===== config.mk =====
export PLATFORM = asap7
export DESIGN_NAME = text_console_writer_flat
export DESIGN_NICKNAME = d
export VERILOG_FILES = /design/src/rtl/text_console_writer_pkg.sv /design/src/rtl/text_console_writer_if.sv /design/src/rtl/text_console_writer.sv /design/src/flat_wrapper.sv
export SDC_FILE = /design/constraint.sdc
export NUM_CORES = 1
export LEC_CHECK = 0
export ABC_CLOCK_PERIOD_IN_PS = 575
export BUFFER_PORTS_ARGS = -buffer_cell BUFx2_ASAP7_75t_R
export CORE_MARGIN = 1
export CORE_UTILIZATION = 25
export CORNER = TC
export CTS_BUF_LIST = BUFx4_ASAP7_75t_R
export DETAILED_ROUTE_END_ITERATION = 8
export GPL_TIMING_DRIVEN = 0
export SLEW_MARGIN = 30
export SYNTH_ARGS = -nofsm -noshare
export SYNTH_HDL_FRONTEND = slang
export SYNTH_SLANG_ARGS = --single-unit

===== constraint.sdc =====
# times in ps, capacitances in fF
create_clock -name clk -period 575 [get_ports clk]
set_input_delay 28.75 -clock clk [delete_from_list [all_inputs] [get_ports clk]]
set_output_delay 28.75 -clock clk [all_outputs]
set_load 5 [all_outputs]

===== src/rtl/text_console_writer_pkg.sv =====
// Shared definitions for the character text display (writer and renderer).
// Holds screen geometry defaults, the blank cell code, control codes,
// the printable range and the writer state encoding.
package text_pkg;

  // Screen geometry; the renderer must use the same values.
  localparam int CHAR_PER_LINE = 62;
  localparam int NUM_ROWS      = 46;
  localparam int ADDR_WIDTH    = 12;

  // Cell code the renderer draws as an empty cell.
  localparam logic [7:0] BLANK_CHAR = 8'h00;

  // Control codes understood by the writer.
  localparam logic [7:0] CC_BS = 8'h08;
  localparam logic [7:0] CC_LF = 8'h0A;
  localparam logic [7:0] CC_FF = 8'h0C;
  localparam logic [7:0] CC_CR = 8'h0D;

  // Printable ASCII range, inclusive.
  localparam logic [7:0] PRINT_MIN = 8'h20;
  localparam logic [7:0] PRINT_MAX = 8'h7E;

  typedef enum logic [1:0] {
    ST_IDLE       = 2'd0,
    ST_CLEAR_LINE = 2'd1,
    ST_CLEAR_ALL  = 2'd2
  } state_t;

  function automatic logic is_printable(input logic [7:0] c);
    return (c >= PRINT_MIN) && (c <= PRINT_MAX);
  endfunction

endpackage


===== src/rtl/text_console_writer_if.sv =====
// Byte-stream input and character-RAM write port of the console writer.
// master: character source (drives char_in/char_valid, observes the rest).
// slave : the writer (drives char_ready and the wr_* RAM write strobe bus).
interface text_console_writer_if #(
  parameter int ADDR_WIDTH = text_pkg::ADDR_WIDTH
);

  logic [7:0]            char_in;
  logic                  char_valid;
  logic                  char_ready;
  logic                  wr_en;
  logic [ADDR_WIDTH-1:0] wr_addr;
  logic [7:0]            wr_data;

  modport master (
    output char_in,
    output char_valid,
    input  char_ready,
    input  wr_en,
    input  wr_addr,
    input  wr_data
  );

  modport slave (
    input  char_in,
    input  char_valid,
    output char_ready,
    output wr_en,
    output wr_addr,
    output wr_data
  );

endinterface


===== src/rtl/text_console_writer.sv =====
// Write side of the text console: turns a byte stream into character RAM
// writes at row*CHAR_PER_LINE+col, handling wrap, LF, CR, BS and FF.
// Ports: clk, rst (sync, active high), bus (slave: char stream in, RAM
// write out), cursor_col, cursor_row, busy. All outputs registered; a
// write appears one cycle after acceptance; char_ready is low while clearing.
module text_console_writer #(
  parameter int         CHAR_PER_LINE = text_pkg::CHAR_PER_LINE,
  parameter int         NUM_ROWS      = text_pkg::NUM_ROWS,
  parameter int         ADDR_WIDTH    = text_pkg::ADDR_WIDTH,
  parameter logic [7:0] BLANK_CHAR    = text_pkg::BLANK_CHAR
) (
  input  logic                 clk,
  input  logic                 rst,
  text_console_writer_if.slave bus,
  output logic [6:0]           cursor_col,
  output logic [5:0]           cursor_row,
  output logic                 busy
);

  import text_pkg::*;

  localparam logic [ADDR_WIDTH-1:0] LAST_CELL  = ADDR_WIDTH'(CHAR_PER_LINE * NUM_ROWS - 1);
  localparam logic [ADDR_WIDTH-1:0] LINE_LEN   = ADDR_WIDTH'(CHAR_PER_LINE);
  localparam logic [ADDR_WIDTH-1:0] LAST_CNT_L = ADDR_WIDTH'(CHAR_PER_LINE - 1);
  localparam logic [6:0]            LAST_COL   = 7'(CHAR_PER_LINE - 1);
  localparam logic [5:0]            LAST_ROW   = 6'(NUM_ROWS - 1);

  state_t                state_q;
  logic                  char_ready_q;
  logic                  busy_q;
  logic                  wr_en_q;
  logic [ADDR_WIDTH-1:0] wr_addr_q;
  logic [7:0]            wr_data_q;
  logic [6:0]            col_q;
  logic [5:0]            row_q;
  logic [ADDR_WIDTH-1:0] row_base_q;   // always row_q*CHAR_PER_LINE
  logic [ADDR_WIDTH-1:0] cnt_q;        // clear sweep counter (line or screen)

  logic                  accept_d;
  logic                  printable_d;
  logic                  advance_d;
  logic [ADDR_WIDTH-1:0] cell_addr_d;
  logic [ADDR_WIDTH-1:0] clr_addr_d;
  logic [5:0]            row_d;
  logic [ADDR_WIDTH-1:0] row_base_d;

  always_comb begin
    accept_d    = bus.char_valid & char_ready_q;
    printable_d = is_printable(bus.char_in);
    // A printable in the last column and LF both move to the next row.
    advance_d   = (printable_d && (col_q == LAST_COL)) || (bus.char_in == CC_LF);
    cell_addr_d = row_base_q + ADDR_WIDTH'(col_q);
    clr_addr_d  = row_base_q + cnt_q;
    // Row base tracks the row incrementally; the bottom row wraps to the top.
    if (row_q == LAST_ROW) begin
      row_d      = '0;
      row_base_d = '0;
    end else begin
      row_d      = row_q + 6'd1;
      row_base_d = row_base_q + LINE_LEN;
    end
  end

  always_ff @(posedge clk) begin
    if (rst) begin
      state_q      <= ST_CLEAR_ALL;
      char_ready_q <= 1'b0;
      busy_q       <= 1'b1;
      wr_en_q      <= 1'b0;
      wr_addr_q    <= '0;
      wr_data_q    <= BLANK_CHAR;
      col_q        <= '0;
      row_q        <= '0;
      row_base_q   <= '0;
      cnt_q        <= '0;
    end else begin
      wr_en_q <= 1'b0;
      case (state_q)
        ST_CLEAR_ALL: begin
          wr_en_q   <= 1'b1;
          wr_addr_q <= cnt_q;
          wr_data_q <= BLANK_CHAR;
          if (cnt_q == LAST_CELL) begin
            cnt_q        <= '0;
            state_q      <= ST_IDLE;
            char_ready_q <= 1'b1;
            busy_q       <= 1'b0;
          end else begin
            cnt_q <= cnt_q + 1'b1;
          end
        end

        ST_CLEAR_LINE: begin
          wr_en_q   <= 1'b1;
          wr_addr_q <= clr_addr_d;
          wr_data_q <= BLANK_CHAR;
          if (cnt_q == LAST_CNT_L) begin
            cnt_q        <= '0;
            state_q      <= ST_IDLE;
            char_ready_q <= 1'b1;
            busy_q       <= 1'b0;
          end else begin
            cnt_q <= cnt_q + 1'b1;
          end
        end

        ST_IDLE: begin
          if (accept_d) begin
            // Character write uses the pre-advance row base, so a wrapping
            // character still lands on the row it was typed on.
            if (printable_d) begin
              wr_en_q   <= 1'b1;
              wr_addr_q <= cell_addr_d;
              wr_data_q <= bus.char_in;
              col_q     <= (col_q == LAST_COL) ? 7'd0 : col_q + 7'd1;
            end else begin
              case (bus.char_in)
                CC_LF: col_q <= '0;
                CC_CR: col_q <= '0;
                CC_BS: begin
                  if (col_q != 7'd0) begin
                    col_q     <= col_q - 7'd1;
                    wr_en_q   <= 1'b1;
                    wr_addr_q <= cell_addr_d - ADDR_WIDTH'(1);
                    wr_data_q <= BLANK_CHAR;
                  end
                end
                CC_FF: begin
                  col_q        <= '0;
                  row_q        <= '0;
                  row_base_q   <= '0;
                  cnt_q        <= '0;
                  state_q      <= ST_CLEAR_ALL;
                  char_ready_q <= 1'b0;
                  busy_q       <= 1'b1;
                end
                default: ;  // unsupported codes are consumed silently
              endcase
            end

            if (advance_d) begin
              row_q        <= row_d;
              row_base_q   <= row_base_d;
              cnt_q        <= '0;
              state_q      <= ST_CLEAR_LINE;
              char_ready_q <= 1'b0;
              busy_q       <= 1'b1;
            end
          end
        end

        default: begin
          // Unreachable encoding: recover by repainting the whole screen.
          state_q      <= ST_CLEAR_ALL;
          cnt_q        <= '0;
          col_q        <= '0;
          row_q        <= '0;
          row_base_q   <= '0;
          char_ready_q <= 1'b0;
          busy_q       <= 1'b1;
        end
      endcase
    end
  end

  assign bus.char_ready = char_ready_q;
  assign bus.wr_en      = wr_en_q;
  assign bus.wr_addr    = wr_addr_q;
  assign bus.wr_data    = wr_data_q;
  assign cursor_col     = col_q;
  assign cursor_row     = row_q;
  assign busy           = busy_q;

endmodule


===== src/flat_wrapper.sv =====
// flat-port wrapper written by rule: the top's interface ports become plain ports
module text_console_writer_flat import text_pkg::*;
#(
  parameter int         CHAR_PER_LINE = text_pkg::CHAR_PER_LINE,
  parameter int         NUM_ROWS      = text_pkg::NUM_ROWS,
  parameter int         ADDR_WIDTH    = text_pkg::ADDR_WIDTH,
  parameter logic [7:0] BLANK_CHAR    = text_pkg::BLANK_CHAR
)
  (clk, rst, cursor_col, cursor_row, busy, bus_char_in, bus_char_valid, bus_char_ready, bus_wr_en, bus_wr_addr, bus_wr_data);
  text_console_writer_if #(.ADDR_WIDTH(ADDR_WIDTH)) bus_i ();
  input  logic clk;
  input  logic rst;
  output logic [6:0] cursor_col;
  output logic [5:0] cursor_row;
  output logic busy;
  input wire logic [$bits(bus_i.char_in)-1:0] bus_char_in;
  input wire logic [$bits(bus_i.char_valid)-1:0] bus_char_valid;
  output wire logic [$bits(bus_i.char_ready)-1:0] bus_char_ready;
  output wire logic [$bits(bus_i.wr_en)-1:0] bus_wr_en;
  output wire logic [$bits(bus_i.wr_addr)-1:0] bus_wr_addr;
  output wire logic [$bits(bus_i.wr_data)-1:0] bus_wr_data;
  assign bus_i.char_in = bus_char_in;
  assign bus_i.char_valid = bus_char_valid;
  assign bus_char_ready = bus_i.char_ready;
  assign bus_wr_en = bus_i.wr_en;
  assign bus_wr_addr = bus_i.wr_addr;
  assign bus_wr_data = bus_i.wr_data;
  text_console_writer #(.CHAR_PER_LINE(CHAR_PER_LINE), .NUM_ROWS(NUM_ROWS), .ADDR_WIDTH(ADDR_WIDTH), .BLANK_CHAR(BLANK_CHAR)) u_core (.clk(clk), .rst(rst), .bus(bus_i), .cursor_col(cursor_col), .cursor_row(cursor_row), .busy(busy));
endmodule

==> key figures, run 1 <==
STA
  – Tightest Pin Transition: between 70 and 80 ps
  – Max Slew Vio Count: 0
  – Setup Viol. Count Final: 0
  – Fin Setup TNS: 0 ps
  – Final min period: 502 ps
  – Relative slew slack: 0.759
  – Clock Skews: 4.78 ps
  – RSZ-0062 raised after global routing: false
  – Crit share post-route: 0.872
  – Worst setup margin: 73.4 ps
  – Fmax: roughly 2 GHz
  – Final hold viol count: 0

Synthesis
  – Asr flop ratio synth: 0
  – Largest cells by area after synthesis: DFFHQNx1 25%, XNOR2x2 6.5%, AND3x1 6.4%
  – Synth Instances: 592
  – Seq/Total Area, Yosys: 0.253
  – #FFs+latches synth: 60
  – Syn Nets: about 610
  – Mean Syn Cell Area: 0.117 um^2
  – Simple-gate area share of the yosys netlist: 0.302
  – Post-synthesis compound-gate area fraction: 0.246
  – Dominant combinational cell family by area after synthesis: simple AND/OR/NAND/NOR gates
  – Top FF cell, synth: DFFHQNx1
  – XOR/XNOR share of the synthesized area: 0.0860
  – Synthesized area: roughly 69 um^2
  – Adder-Cell Fraction of Synth Area: 0.0211
  – Synth warn: 1
  – Yosys cell types: 39
  – Top cell type's share of synthesized area: 0.253
  – Area leader, netlist: DFFHQNx1

Floorplan
  – Die Width: about 19 um
  – Die area: between 300 and 400 um^2
  – Die outline height: approximately 19 um
  – Core Region: between 200 and 300 um^2
  – FP Rows: between 60 and 70
  – Initial Util: 0.253
  – IO Count: 47

Route
  – Vias after detailed routing: approximately 5,300
  – Routed wire length: about 1.6 mm
  – Initial DRC Count: 96
  – # DRC: 0
  – DR WL/cell: 2.01 um
  – Vias/cell: approximately 7
  – Detailed Routing Iterations Pass 1: 4
  – Antenna Violating Nets Remaining: 0

Worst setup path
  – Worst-path fanout max: 10
  – Kind of critical path: flop to flop
  – Crit path capture type: flop
  – FF-to-FF path depth: 14
  – Arr. time, crit path: 551 ps
  – Startpoint Class: flop
  – Critical path required time: between 600 and 700 ps

Clock tree
  – H-tree Lvls: 3
  – CTS sink cnt: 60
  – Cts repair resizes: 0
  – TritonCTS clock tree: done
  – Post-CTS Setup Inserts: 0
  – Clk Latency, worst-skew pair: approximately 64 ps
  – Reg clk slew, reported paths: 23 ps
  – Hold-fix buffers, CTS: 1
  – Maximum clock path buffer count: 2
  – CTS Root Buffer Type: BUFx4
  – CTS Buf Count: 9

Power and ir drop
  – Pwr Density: 3810 nW/um^2
  – P_int: 200 uW
  – Total chip power: between 200 and 300 uW
  – Combinational cell fraction of total power: 0.261
  – Peak supply drop: around 2100 uV
  – Clk pwr share: 0.280
  – NetSw: between 90 and 100 uW
  – Leakage: 77.1 nW
  – Flop pwr share: 0.459
  – Sw frac: 0.323

Final layout
  – P&R area growth vs syn: 11.9%
  – Final non-filler cell area: approximately 77 um^2
  – Area taken by multi-input logic gates: 45.3 um^2
  – Register area: about 17 um^2
  – Most common cell after layout, fill and taps aside: BUFx2
  – Fin nets: ~660
  – Filler cells: around 1,300
  – Fraction of layout cells with a size suffix above 1: 0.378
  – Diodes inserted: 0
  – Commonest cells after routing, fill and taps aside: 87 x BUFx2, 71 x INVx1, 60 x DFFHQNx1

Global routing
  – GRT Overall Usage: 0.0553
  – Global-route wire length before repair: between 2 and 2.5 mm
  – Vias in the first global route: a little under 5,000
  – Largest net degree at the start of global routing: 11
  – Grt M3 use: 0.104
  – Global Route M4 Usage: 0.0147
  – M2 usage: 0.136
  – GR peak layer: M2
  – Grt total ovfl: 0

Placed design
  – Placed cell areas: 75.9 um^2
  – HPWL Detailed: 1.22 mm
  – Worst slack at placement: approximately 77 ps
  – Placer Congestion: ~0.56
  – I/O Buffers: 44

Flow run
  – Max-cap violation count: 0

Min path
  – Hold Path Depth: 4
  – HP Class: input pin to flop

Outcome
  – Outcome: complete, no violations
==> Yosys cell counts, types with 6 or more instances <==
library cell	n
NAND2x1	37
OAI21x1	14
AND3x1	51
OR3x1	26
AOI211x1	6
OA21x2	22
AO221x1	11
DFFHQNx1	60
AOI21x1	9
INVx1	71
AO21x1	34
XNOR2x2	28
MAJx2	8
OR2x2	16
OA211x2	20
BUFx2	42
XOR2x2	8
OR4x1	12
AND4x1	10
AND2x2	28
NOR2x1	37
==> metrics by stage <==
step           instances  hold slack [ps]  utilization
2_1_floorplan        592             50.5            -
3_3_place_gp         758             52.2        0.278
3_5_place_dp         758             52.8        0.278
4_1_cts              775             12.7        0.284
5_1_grt              775             13.1        0.284
6_report             775             15.6        0.284
==> final timing paths <==
check,start,end,slack [ps]
worst max-delay path,u_core.row_base_q[2],u_core.bus.wr_addr[11],73
worst min-delay path,bus_char_in[1],u_core.bus.wr_data[1],16
worst max register to register,u_core.row_base_q[2],u_core.bus.wr_addr[11],73
worst min register to register,u_core.busy,u_core.busy,53
==> registers in the layout (all words and copies together), names as in the netlist <==
register / flops
u_core.row_base_q: 11
u_core.bus.char_ready: 1
u_core.bus.wr_data: 7
u_core.busy: 1
u_core.state_q: 2
u_core.bus.wr_en: 1
u_core.cursor_row: 6
u_core.cnt_q: 12
u_core.bus.wr_addr: 12
u_core.cursor_col: 7
==> worst max-delay path, cell delays in order (launching register included) <==
cell and delay, ps:
DFFHQNx1 51, BUFx2 29, BUFx2 41, OA22x2 32, AO21x1 18, MAJx2 26, FAx1 26, MAJx2 39
AO221x1 41, OA211x2 41, OR4x1 43, OR2x2 27, AO21x1 19, OA211x2 37, AOI221x1 15
==> cell families (layout without fill, tap and decap cells) <==
family | count (synthesis) | count (layout)
other cells | 1 | 1
buf+inv | 115 | 176
xor+xnor | 37 | 37
compound gates | 140 | 140
fa+ha+maj | 10 | 10
flops | 60 | 60
simple gates | 229 | 229
==> power groups by stage <==
| stage | Clock [mW] | Combinational (mW) | Sequential, mW |
|---|---|---|---|
| final | 0.0827 | 0.0770 | 0.135 |
| after global routing | 0.0885 | 0.0808 | 0.136 |
| after CTS | 0.0838 | 0.0771 | 0.135 |
| after detailed placement | 0 | 0.0769 | 0.141 |
| after global placement | 0 | 0.0768 | 0.141 |
| after floorplan | 0 | 0.0643 | 0.140 |
==> metal layers <==
| metal | wire length [um] | vias up |
|---|---|---|
| M7 | 0 | - |
| M3 | 713 | 229 |
| M6 | 0 | 0 |
| M1 | - | 2151 |
| M2 | 682 | 2931 |
| M4 | 123 | 33 |
| M5 | 36 | 0 |
==> final cells by class <==
cell class	instances	share of cell area
flip-flops and latches	60	0.226
clock buffers	10	0.0132
plain buffers	44	0.0422
inverters	71	0.0401
clock inverters	6	0.00490
tie cells	1	0.000565
repair buffers	45	0.0424
well taps	122	0.0460
multi-input cells	416	0.585
(Power assumes the default switching activity.)
==> run 2, diff against run 1 <==
--- a/config.mk
+++ b/config.mk
@@ -7,6 +7,7 @@
 export LEC_CHECK = 0
 export ABC_CLOCK_PERIOD_IN_PS = 575
 export BUFFER_PORTS_ARGS = -buffer_cell BUFx2_ASAP7_75t_R
+export CORE_ASPECT_RATIO = 0.75
 export CORE_MARGIN = 1
 export CORE_UTILIZATION = 25
 export CORNER = TC
==> run 2 against run 1 <==
First-iteration DRC count is 48% higher. Utilization is 0.30 points lower. Clock power grew 0.6%. Largest cell class unchanged. Largest power group unchanged.
==> key figures, run 2 (same netlist as run 1, synthesis figures left out) <==
Final layout
  – P&R area growth vs syn: 11.3%
  – Fin util: 0.281 (-0.00297)
  – Register area: 17.5 um^2 (unchanged)
  – Fraction of layout cells with a size suffix above 1: 0.378 (unchanged)
  – Filler cells: 1,261 (-0.94%)
  – Most common cell after layout, fill and taps aside: BUFx2
  – Fin nets: 661 (unchanged)
  – Diodes inserted: 0 (unchanged)
  – Area taken by multi-input logic gates: 45.3 um^2 (unchanged)
  – Final non-filler cell area: 77.0 um^2 (-0.58%)
  – Commonest cells after routing, fill and taps aside: 87 x BUFx2, 71 x INVx1, 60 x DFFHQNx1

Worst setup path
  – Kind of critical path: flop to flop
  – FF-to-FF path depth: 14 (unchanged)
  – Critical path required time: 625 ps (about the same)
  – Worst-path fanout max: 10 (unchanged)
  – Startpoint Class: flop
  – Crit path capture type: flop
  – Arr. time, crit path: 555 ps (+4 ps)
  – Critical Path Start: u_core.row_base_q[2]
  – Worst R2R Start: u_core.row_base_q[2]
  – Worst setup path endpoint: u_core.bus.wr_addr[11]
  – Worst R2R End: u_core.bus.wr_addr[11]
  – Reg2reg setup slack: 70 ps (-3 ps)

Route
  – Vias/cell: 7.19 (+4.3%)
  – Antenna Violating Nets Remaining: 0 (unchanged)
  – DR WL/cell: 2.14 um (+6.8%)
  – Detailed Routing Iterations Pass 1: 4 (unchanged)
  – Initial DRC Count: 142 (+48%)
  – Vias after detailed routing: 5,461 (+2.2%)
  – Routed wire length: 1.63 mm (+4.6%)
  – # DRC: 0 (unchanged)

Min path
  – HP Class: input pin to flop
  – Hold Path Depth: 4 (unchanged)

STA
  – Fin Setup TNS: 0 ps (unchanged)
  – Final min period: 505 ps (+3.31 ps)
  – Crit share post-route: 0.878 (+0.00576)
  – Relative slew slack: 0.745 (-0.0144)
  – Min Hold Slack: 14.6 ps (-0.952 ps)
  – Setup Viol. Count Final: 0 (unchanged)
  – Final hold viol count: 0 (unchanged)
  – RSZ-0062 raised after global routing: false
  – Clock Skews: 4.34 ps (-0.441 ps)
  – Fmax: 1.98 GHz (-0.66%)
  – Tightest Pin Transition: 81.7 ps (+4.61 ps)
  – Max Slew Vio Count: 0 (unchanged)

Clock tree
  – CTS Root Buffer Type: BUFx4
  – Maximum clock path buffer count: 2 (unchanged)
  – H-tree Lvls: 3 (unchanged)
  – CTS Buf Count: 9 (unchanged)
  – Hold-fix buffers, CTS: 1 (unchanged)
  – TritonCTS clock tree: done
  – CTS sink cnt: 60 (unchanged)
  – Post-CTS Setup Inserts: 0 (unchanged)
  – Reg clk slew, reported paths: 22 ps (about the same)
  – Cts repair resizes: 0 (unchanged)
  – Clk Latency, worst-skew pair: 64 ps (about the same)

Flow run
  – Max-cap violation count: 0 (unchanged)

Placed design
  – I/O Buffers: 44 (unchanged)
  – Placer Congestion: 0.578 (+2.7%)
  – Placed cell areas: 75.5 um^2 (-0.61%)
  – HPWL Detailed: 1.29 mm (+5.3%)

Floorplan
  – Die area: 348 um^2 (+0.19%)
  – FP Rows: 53 (-13%)
  – Die Width: 21.2 um (+14%)
  – IO Count: 47 (unchanged)
  – Die outline height: 16.4 um (-12%)
  – Initial Util: 0.252 (-0.00119)
  – Core Region: 274 um^2 (+0.47%)

Power and ir drop
  – Peak supply drop: 1030 uV (-52%)
  – Leakage: 77.1 nW (about the same)
  – Combinational cell fraction of total power: 0.261 (about the same)
  – Pwr Density: 3850 nW/um^2 (+0.94%)
  – Sw frac: 0.324 (+0.00144)
  – Flop pwr share: 0.458 (about the same)
  – Clk pwr share: 0.281 (about the same)
  – Total chip power: 296 uW (+0.35%)
  – P_int: 200 uW (+0.13%)
  – NetSw: 95.9 uW (+0.79%)

Global routing
  – GRT Overall Usage: 0.0578 (+0.00250)
  – Vias in the first global route: 4,804 (-0.23%)
  – Largest net degree at the start of global routing: 11 (unchanged)
  – Grt total ovfl: 0 (unchanged)
  – Global-route wire length before repair: 2.54 mm (+4.8%)

Outcome
  – Outcome: complete, no violations
[run 2: power by group through the flow]
stage / Clock, mW / Sequential (mW) / Combinational (mW)
2_1_floorplan: 0 / 0.140 / 0.0643
3_3_place_gp: 0 / 0.141 / 0.0771
3_5_place_dp: 0 / 0.141 / 0.0773
4_1_cts: 0.0850 / 0.136 / 0.0776
5_1_grt: 0.0899 / 0.136 / 0.0814
6_report: 0.0832 / 0.136 / 0.0772
[run 2: metrics by stage]
step | worst slack, ps | std cells
2_1_floorplan | 99.4 | 592
3_3_place_gp | 76.5 | 742
3_5_place_dp | 73.9 | 742
4_1_cts | 72.6 | 759
5_1_grt | 55.2 | 759
6_report | 70.1 | 759
[run 2: layout make-up]
cell class                 count  share of cell area
clock buffer                  10              0.0133
tie                            1            0.000568
sequential                    60               0.227
tap                          106              0.0402
buffer                        44              0.0424
clock inverter                 6             0.00511
multi-input combinational    416               0.588
timing repair buffer          45              0.0426
inverter                      71              0.0403
[run 2: worst min path at each step]
stage	from	slack (ps)	endpoint
after global routing	rst	13	u_core.bus.wr_addr[11]
after floorplan	u_core.busy	51	u_core.busy
after global placement	u_core.busy	52	u_core.busy
after CTS	rst	12	u_core.bus.wr_addr[11]
final	bus_char_valid	15	u_core.state_q[0]
after detailed placement	u_core.busy	53	u_core.busy
[run 2: worst max-delay path, cell delays in order, from the launching register on]
cell	delay [ps]
DFFHQNx1	51
BUFx2	29
BUFx2	41
OA22x2	32
AO21x1	18
MAJx2	26
FAx1	26
MAJx2	38
AO221x1	43
OA211x2	43
OR4x1	42
OR2x2	26
AO21x1	19
OA211x2	37
AOI221x1	15
[run 2: routing by layer]
layer  vias up  routed length (um)  GRT usage
M1        2152                   -          -
M2        2967                 798      0.163
M3         308                 618     0.0890
M4          34                 189     0.0239
M5           0                  20    0.00786
M6           0                   0          0
M7           -                   0          0
==> run 3, diff against run 2 <==
--- a/config.mk
+++ b/config.mk
@@ -9,7 +9,7 @@
 export BUFFER_PORTS_ARGS = -buffer_cell BUFx2_ASAP7_75t_R
 export CORE_ASPECT_RATIO = 0.75
 export CORE_MARGIN = 1
-export CORE_UTILIZATION = 25
+export CORE_UTILIZATION = 40
 export CORNER = TC
 export CTS_BUF_LIST = BUFx4_ASAP7_75t_R
 export DETAILED_ROUTE_END_ITERATION = 8
==> constraint.sdc (replaced) <==
# times in ps, capacitances in fF
create_clock -name clk -period 575 [get_ports clk]
set_input_delay 86.25 -clock clk [delete_from_list [all_inputs] [get_ports clk]]
set_output_delay 86.25 -clock clk [all_outputs]
set_load 5 [all_outputs]
==> run 3 against run 2 <==
Sequential share of layout area grew 0.23 points. Hold slack improved by 37 ps. Combinational power about the same. Setup slack improved by 1.5 ps. First-iteration DRC count fell by 11%. Non-clock buffer count fell by 1. Clock power about the same. Power shrank 0.18%. Flip-flop and latch count is the same. Largest power group unchanged.
==> key figures, run 3 (same netlist as run 1, synthesis figures left out) <==
Worst setup path
  – Crit path capture type: flop
  – Arr. time, crit path: 551 ps (-4 ps)
  – Critical Path Start: u_core.row_base_q[2]
  – Critical path required time: 623 ps (-2 ps)
  – Kind of critical path: flop to flop
  – Worst R2R Start: u_core.row_base_q[2]
  – Startpoint Class: flop
  – Reg2reg setup slack: 72 ps (+2 ps)
  – Worst R2R End: u_core.bus.wr_addr[11]
  – Worst-path fanout max: 10 (unchanged)
  – FF-to-FF path depth: 14 (unchanged)

STA
  – Crit share post-route: 0.876 (-0.00264)
  – Relative slew slack: 0.739 (-0.00560)
  – Tightest Pin Transition: 83.5 ps (+1.79 ps)
  – Worst setup margin: 71.6 ps (+1.52 ps)
  – Fin Setup TNS: 0 ps (unchanged)
  – Final hold viol count: 0 (unchanged)
  – Setup Viol. Count Final: 0 (unchanged)
  – Fmax: 1.99 GHz (+0.30%)
  – Max Slew Vio Count: 0 (unchanged)
  – RSZ-0062 raised after global routing: false
  – Clock Skews: 4.80 ps (+0.468 ps)
  – Final min period: 503 ps (-1.52 ps)

Min path
  – Hold Path Depth: 1 (-3)
  – Hold EP: u_core.busy
  – HP Start: u_core.busy
  – HP Class: flop to flop

Clock tree
  – H-tree Lvls: 3 (unchanged)
  – CTS sink cnt: 60 (unchanged)
  – Clk Latency, worst-skew pair: 64 ps (about the same)
  – CTS Root Buffer Type: BUFx4
  – Cts repair resizes: 0 (unchanged)
  – Hold-fix buffers, CTS: 0 (-1)
  – CTS Buf Count: 9 (unchanged)
  – Maximum clock path buffer count: 2 (unchanged)
  – Post-CTS Setup Inserts: 0 (unchanged)
  – Reg clk slew, reported paths: 21 ps (about the same)
  – TritonCTS clock tree: done

Floorplan
  – Core Region: 167 um^2 (-39%)
  – Initial Util: 0.413 (+0.161)
  – Die Width: 17.2 um (-19%)
  – Die outline height: 13.4 um (-18%)
  – FP Rows: 41 (-23%)
  – Die area: 230 um^2 (-34%)
  – IO Count: 47 (unchanged)

Global routing
  – Vias in the first global route: 4,791 (-0.27%)
  – GRT Overall Usage: 0.0826 (+0.0249)
  – Global-route wire length before repair: 2.43 mm (-4.1%)
  – Largest net degree at the start of global routing: 11 (unchanged)
  – Grt total ovfl: 0 (unchanged)

Route
  – Vias after detailed routing: 5,421 (-0.73%)
  – Detailed Routing Iterations Pass 1: 4 (unchanged)
  – Initial DRC Count: 127 (-11%)
  – Vias/cell: 7.39 (+2.6%)
  – Routed wire length: 1.57 mm (-3.2%)
  – # DRC: 0 (unchanged)
  – DR WL/cell: 2.14 um (about the same)
  – Antenna Violating Nets Remaining: 0 (unchanged)

Power and ir drop
  – Leakage: 77.1 nW (about the same)
  – Pwr Density: 3880 nW/um^2 (+0.84%)
  – Peak supply drop: 1560 uV (+52%)

Final layout
  – Register area: 17.5 um^2 (unchanged)
  – Area taken by multi-input logic gates: 45.3 um^2 (unchanged)
  – Diodes inserted: 0 (unchanged)
  – Commonest cells after routing, fill and taps aside: 86 x BUFx2, 71 x INVx1, 60 x DFFHQNx1
  – Finished Layout Cells: 734 (-3.3%)
  – Most common cell after layout, fill and taps aside: BUFx2
  – Fraction of layout cells with a size suffix above 1: 0.377 (-0.000954)
  – Filler cells: 890 (-29%)
  – Fin util: 0.455 (+0.175)
  – Fin nets: 660 (-0.15%)
  – P&R area growth vs syn: 10.1%

Placed design
  – Placer Congestion: 0.573 (-0.87%)
  – Placed instance count: 718 (-3.2%)
  – HPWL Detailed: 1.24 mm (-3.5%)
  – Worst slack at placement: 66.0 ps (-7.87 ps)
  – I/O Buffers: 44 (unchanged)

Flow run
  – Max-cap violation count: 0 (unchanged)

Outcome
  – Outcome: complete, no violations
-- run 3: cell types whose count changed in the layout (fill, tap and decap cells not counted), sizes merged --
cell	change
BUF	-1
-- run 3: layer usage --
| metal | vias up | GRT usage | share of wire | wire length, um |
|---|---|---|---|---|
| M2 | 2901 | 0.219 | 0.46 | 725 |
| M3 | 338 | 0.140 | 0.41 | 648 |
| M6 | 0 | 0 | 0 | 0 |
| M7 | - | 0 | 0 | 0 |
| M4 | 33 | 0.0315 | 0.11 | 179 |
| M5 | 0 | 0.0145 | 0.013 | 20 |
| M1 | 2149 | - | - | - |
-- run 3: area by class of cell --
| class | count | area share |
|---|---|---|
| multi-input combinational | 416 | 0.594 |
| clock inverter | 6 | 0.00517 |
| sequential | 60 | 0.230 |
| tie | 1 | 0.000574 |
| buffer | 44 | 0.0429 |
| timing repair buffer | 44 | 0.0421 |
| clock buffer | 10 | 0.0134 |
| inverter | 71 | 0.0408 |
| tap | 82 | 0.0314 |
-- run 3: worst max path at each step --
stage / endpoint / cells after the start
3_3_place_gp: u_core.cnt_q[11] / 10
4_1_cts: u_core.bus.wr_addr[11] / 14
5_1_grt: u_core.bus.wr_addr[11] / 14
2_1_floorplan: u_core.bus.wr_addr[11] / 14
3_5_place_dp: u_core.cnt_q[11] / 10
6_report: u_core.bus.wr_addr[11] / 14
-- run 3: critical path, cell delays in order, from the launching register on --
cell,delay (ps)
DFFHQNx1,51
BUFx2,29
BUFx2,41
OA22x2,32
AO21x1,18
MAJx2,26
FAx1,26
MAJx2,38
AO221x1,42
OA211x2,41
OR4x1,42
OR2x2,26
AO21x1,19
OA211x2,37
AOI221x1,15
-- run 3: stage by stage --
| step | power, mW | instance area [um^2] | hold slack, ps |
|---|---|---|---|
| floorplan | 0.204 | 69.2 | 50.5 |
| global placement | 0.217 | 74.8 | 51.8 |
| detailed placement | 0.218 | 74.8 | 52.2 |
| CTS | 0.298 | 76.2 | 52.4 |
| global route | 0.306 | 76.2 | 52.8 |
| finish | 0.296 | 76.2 | 52.1 |
-- run 3: report_power, final --
| part | internal [mW] | switching (mW) | leakage, nW | total (mW) |
|---|---|---|---|---|
| clock network | 0.0343 | 0.0489 | 1.58 | 0.0832 |
| logic | 0.0338 | 0.0430 | 62.3 | 0.0769 |
| registers | 0.132 | 0.00374 | 13.2 | 0.135 |
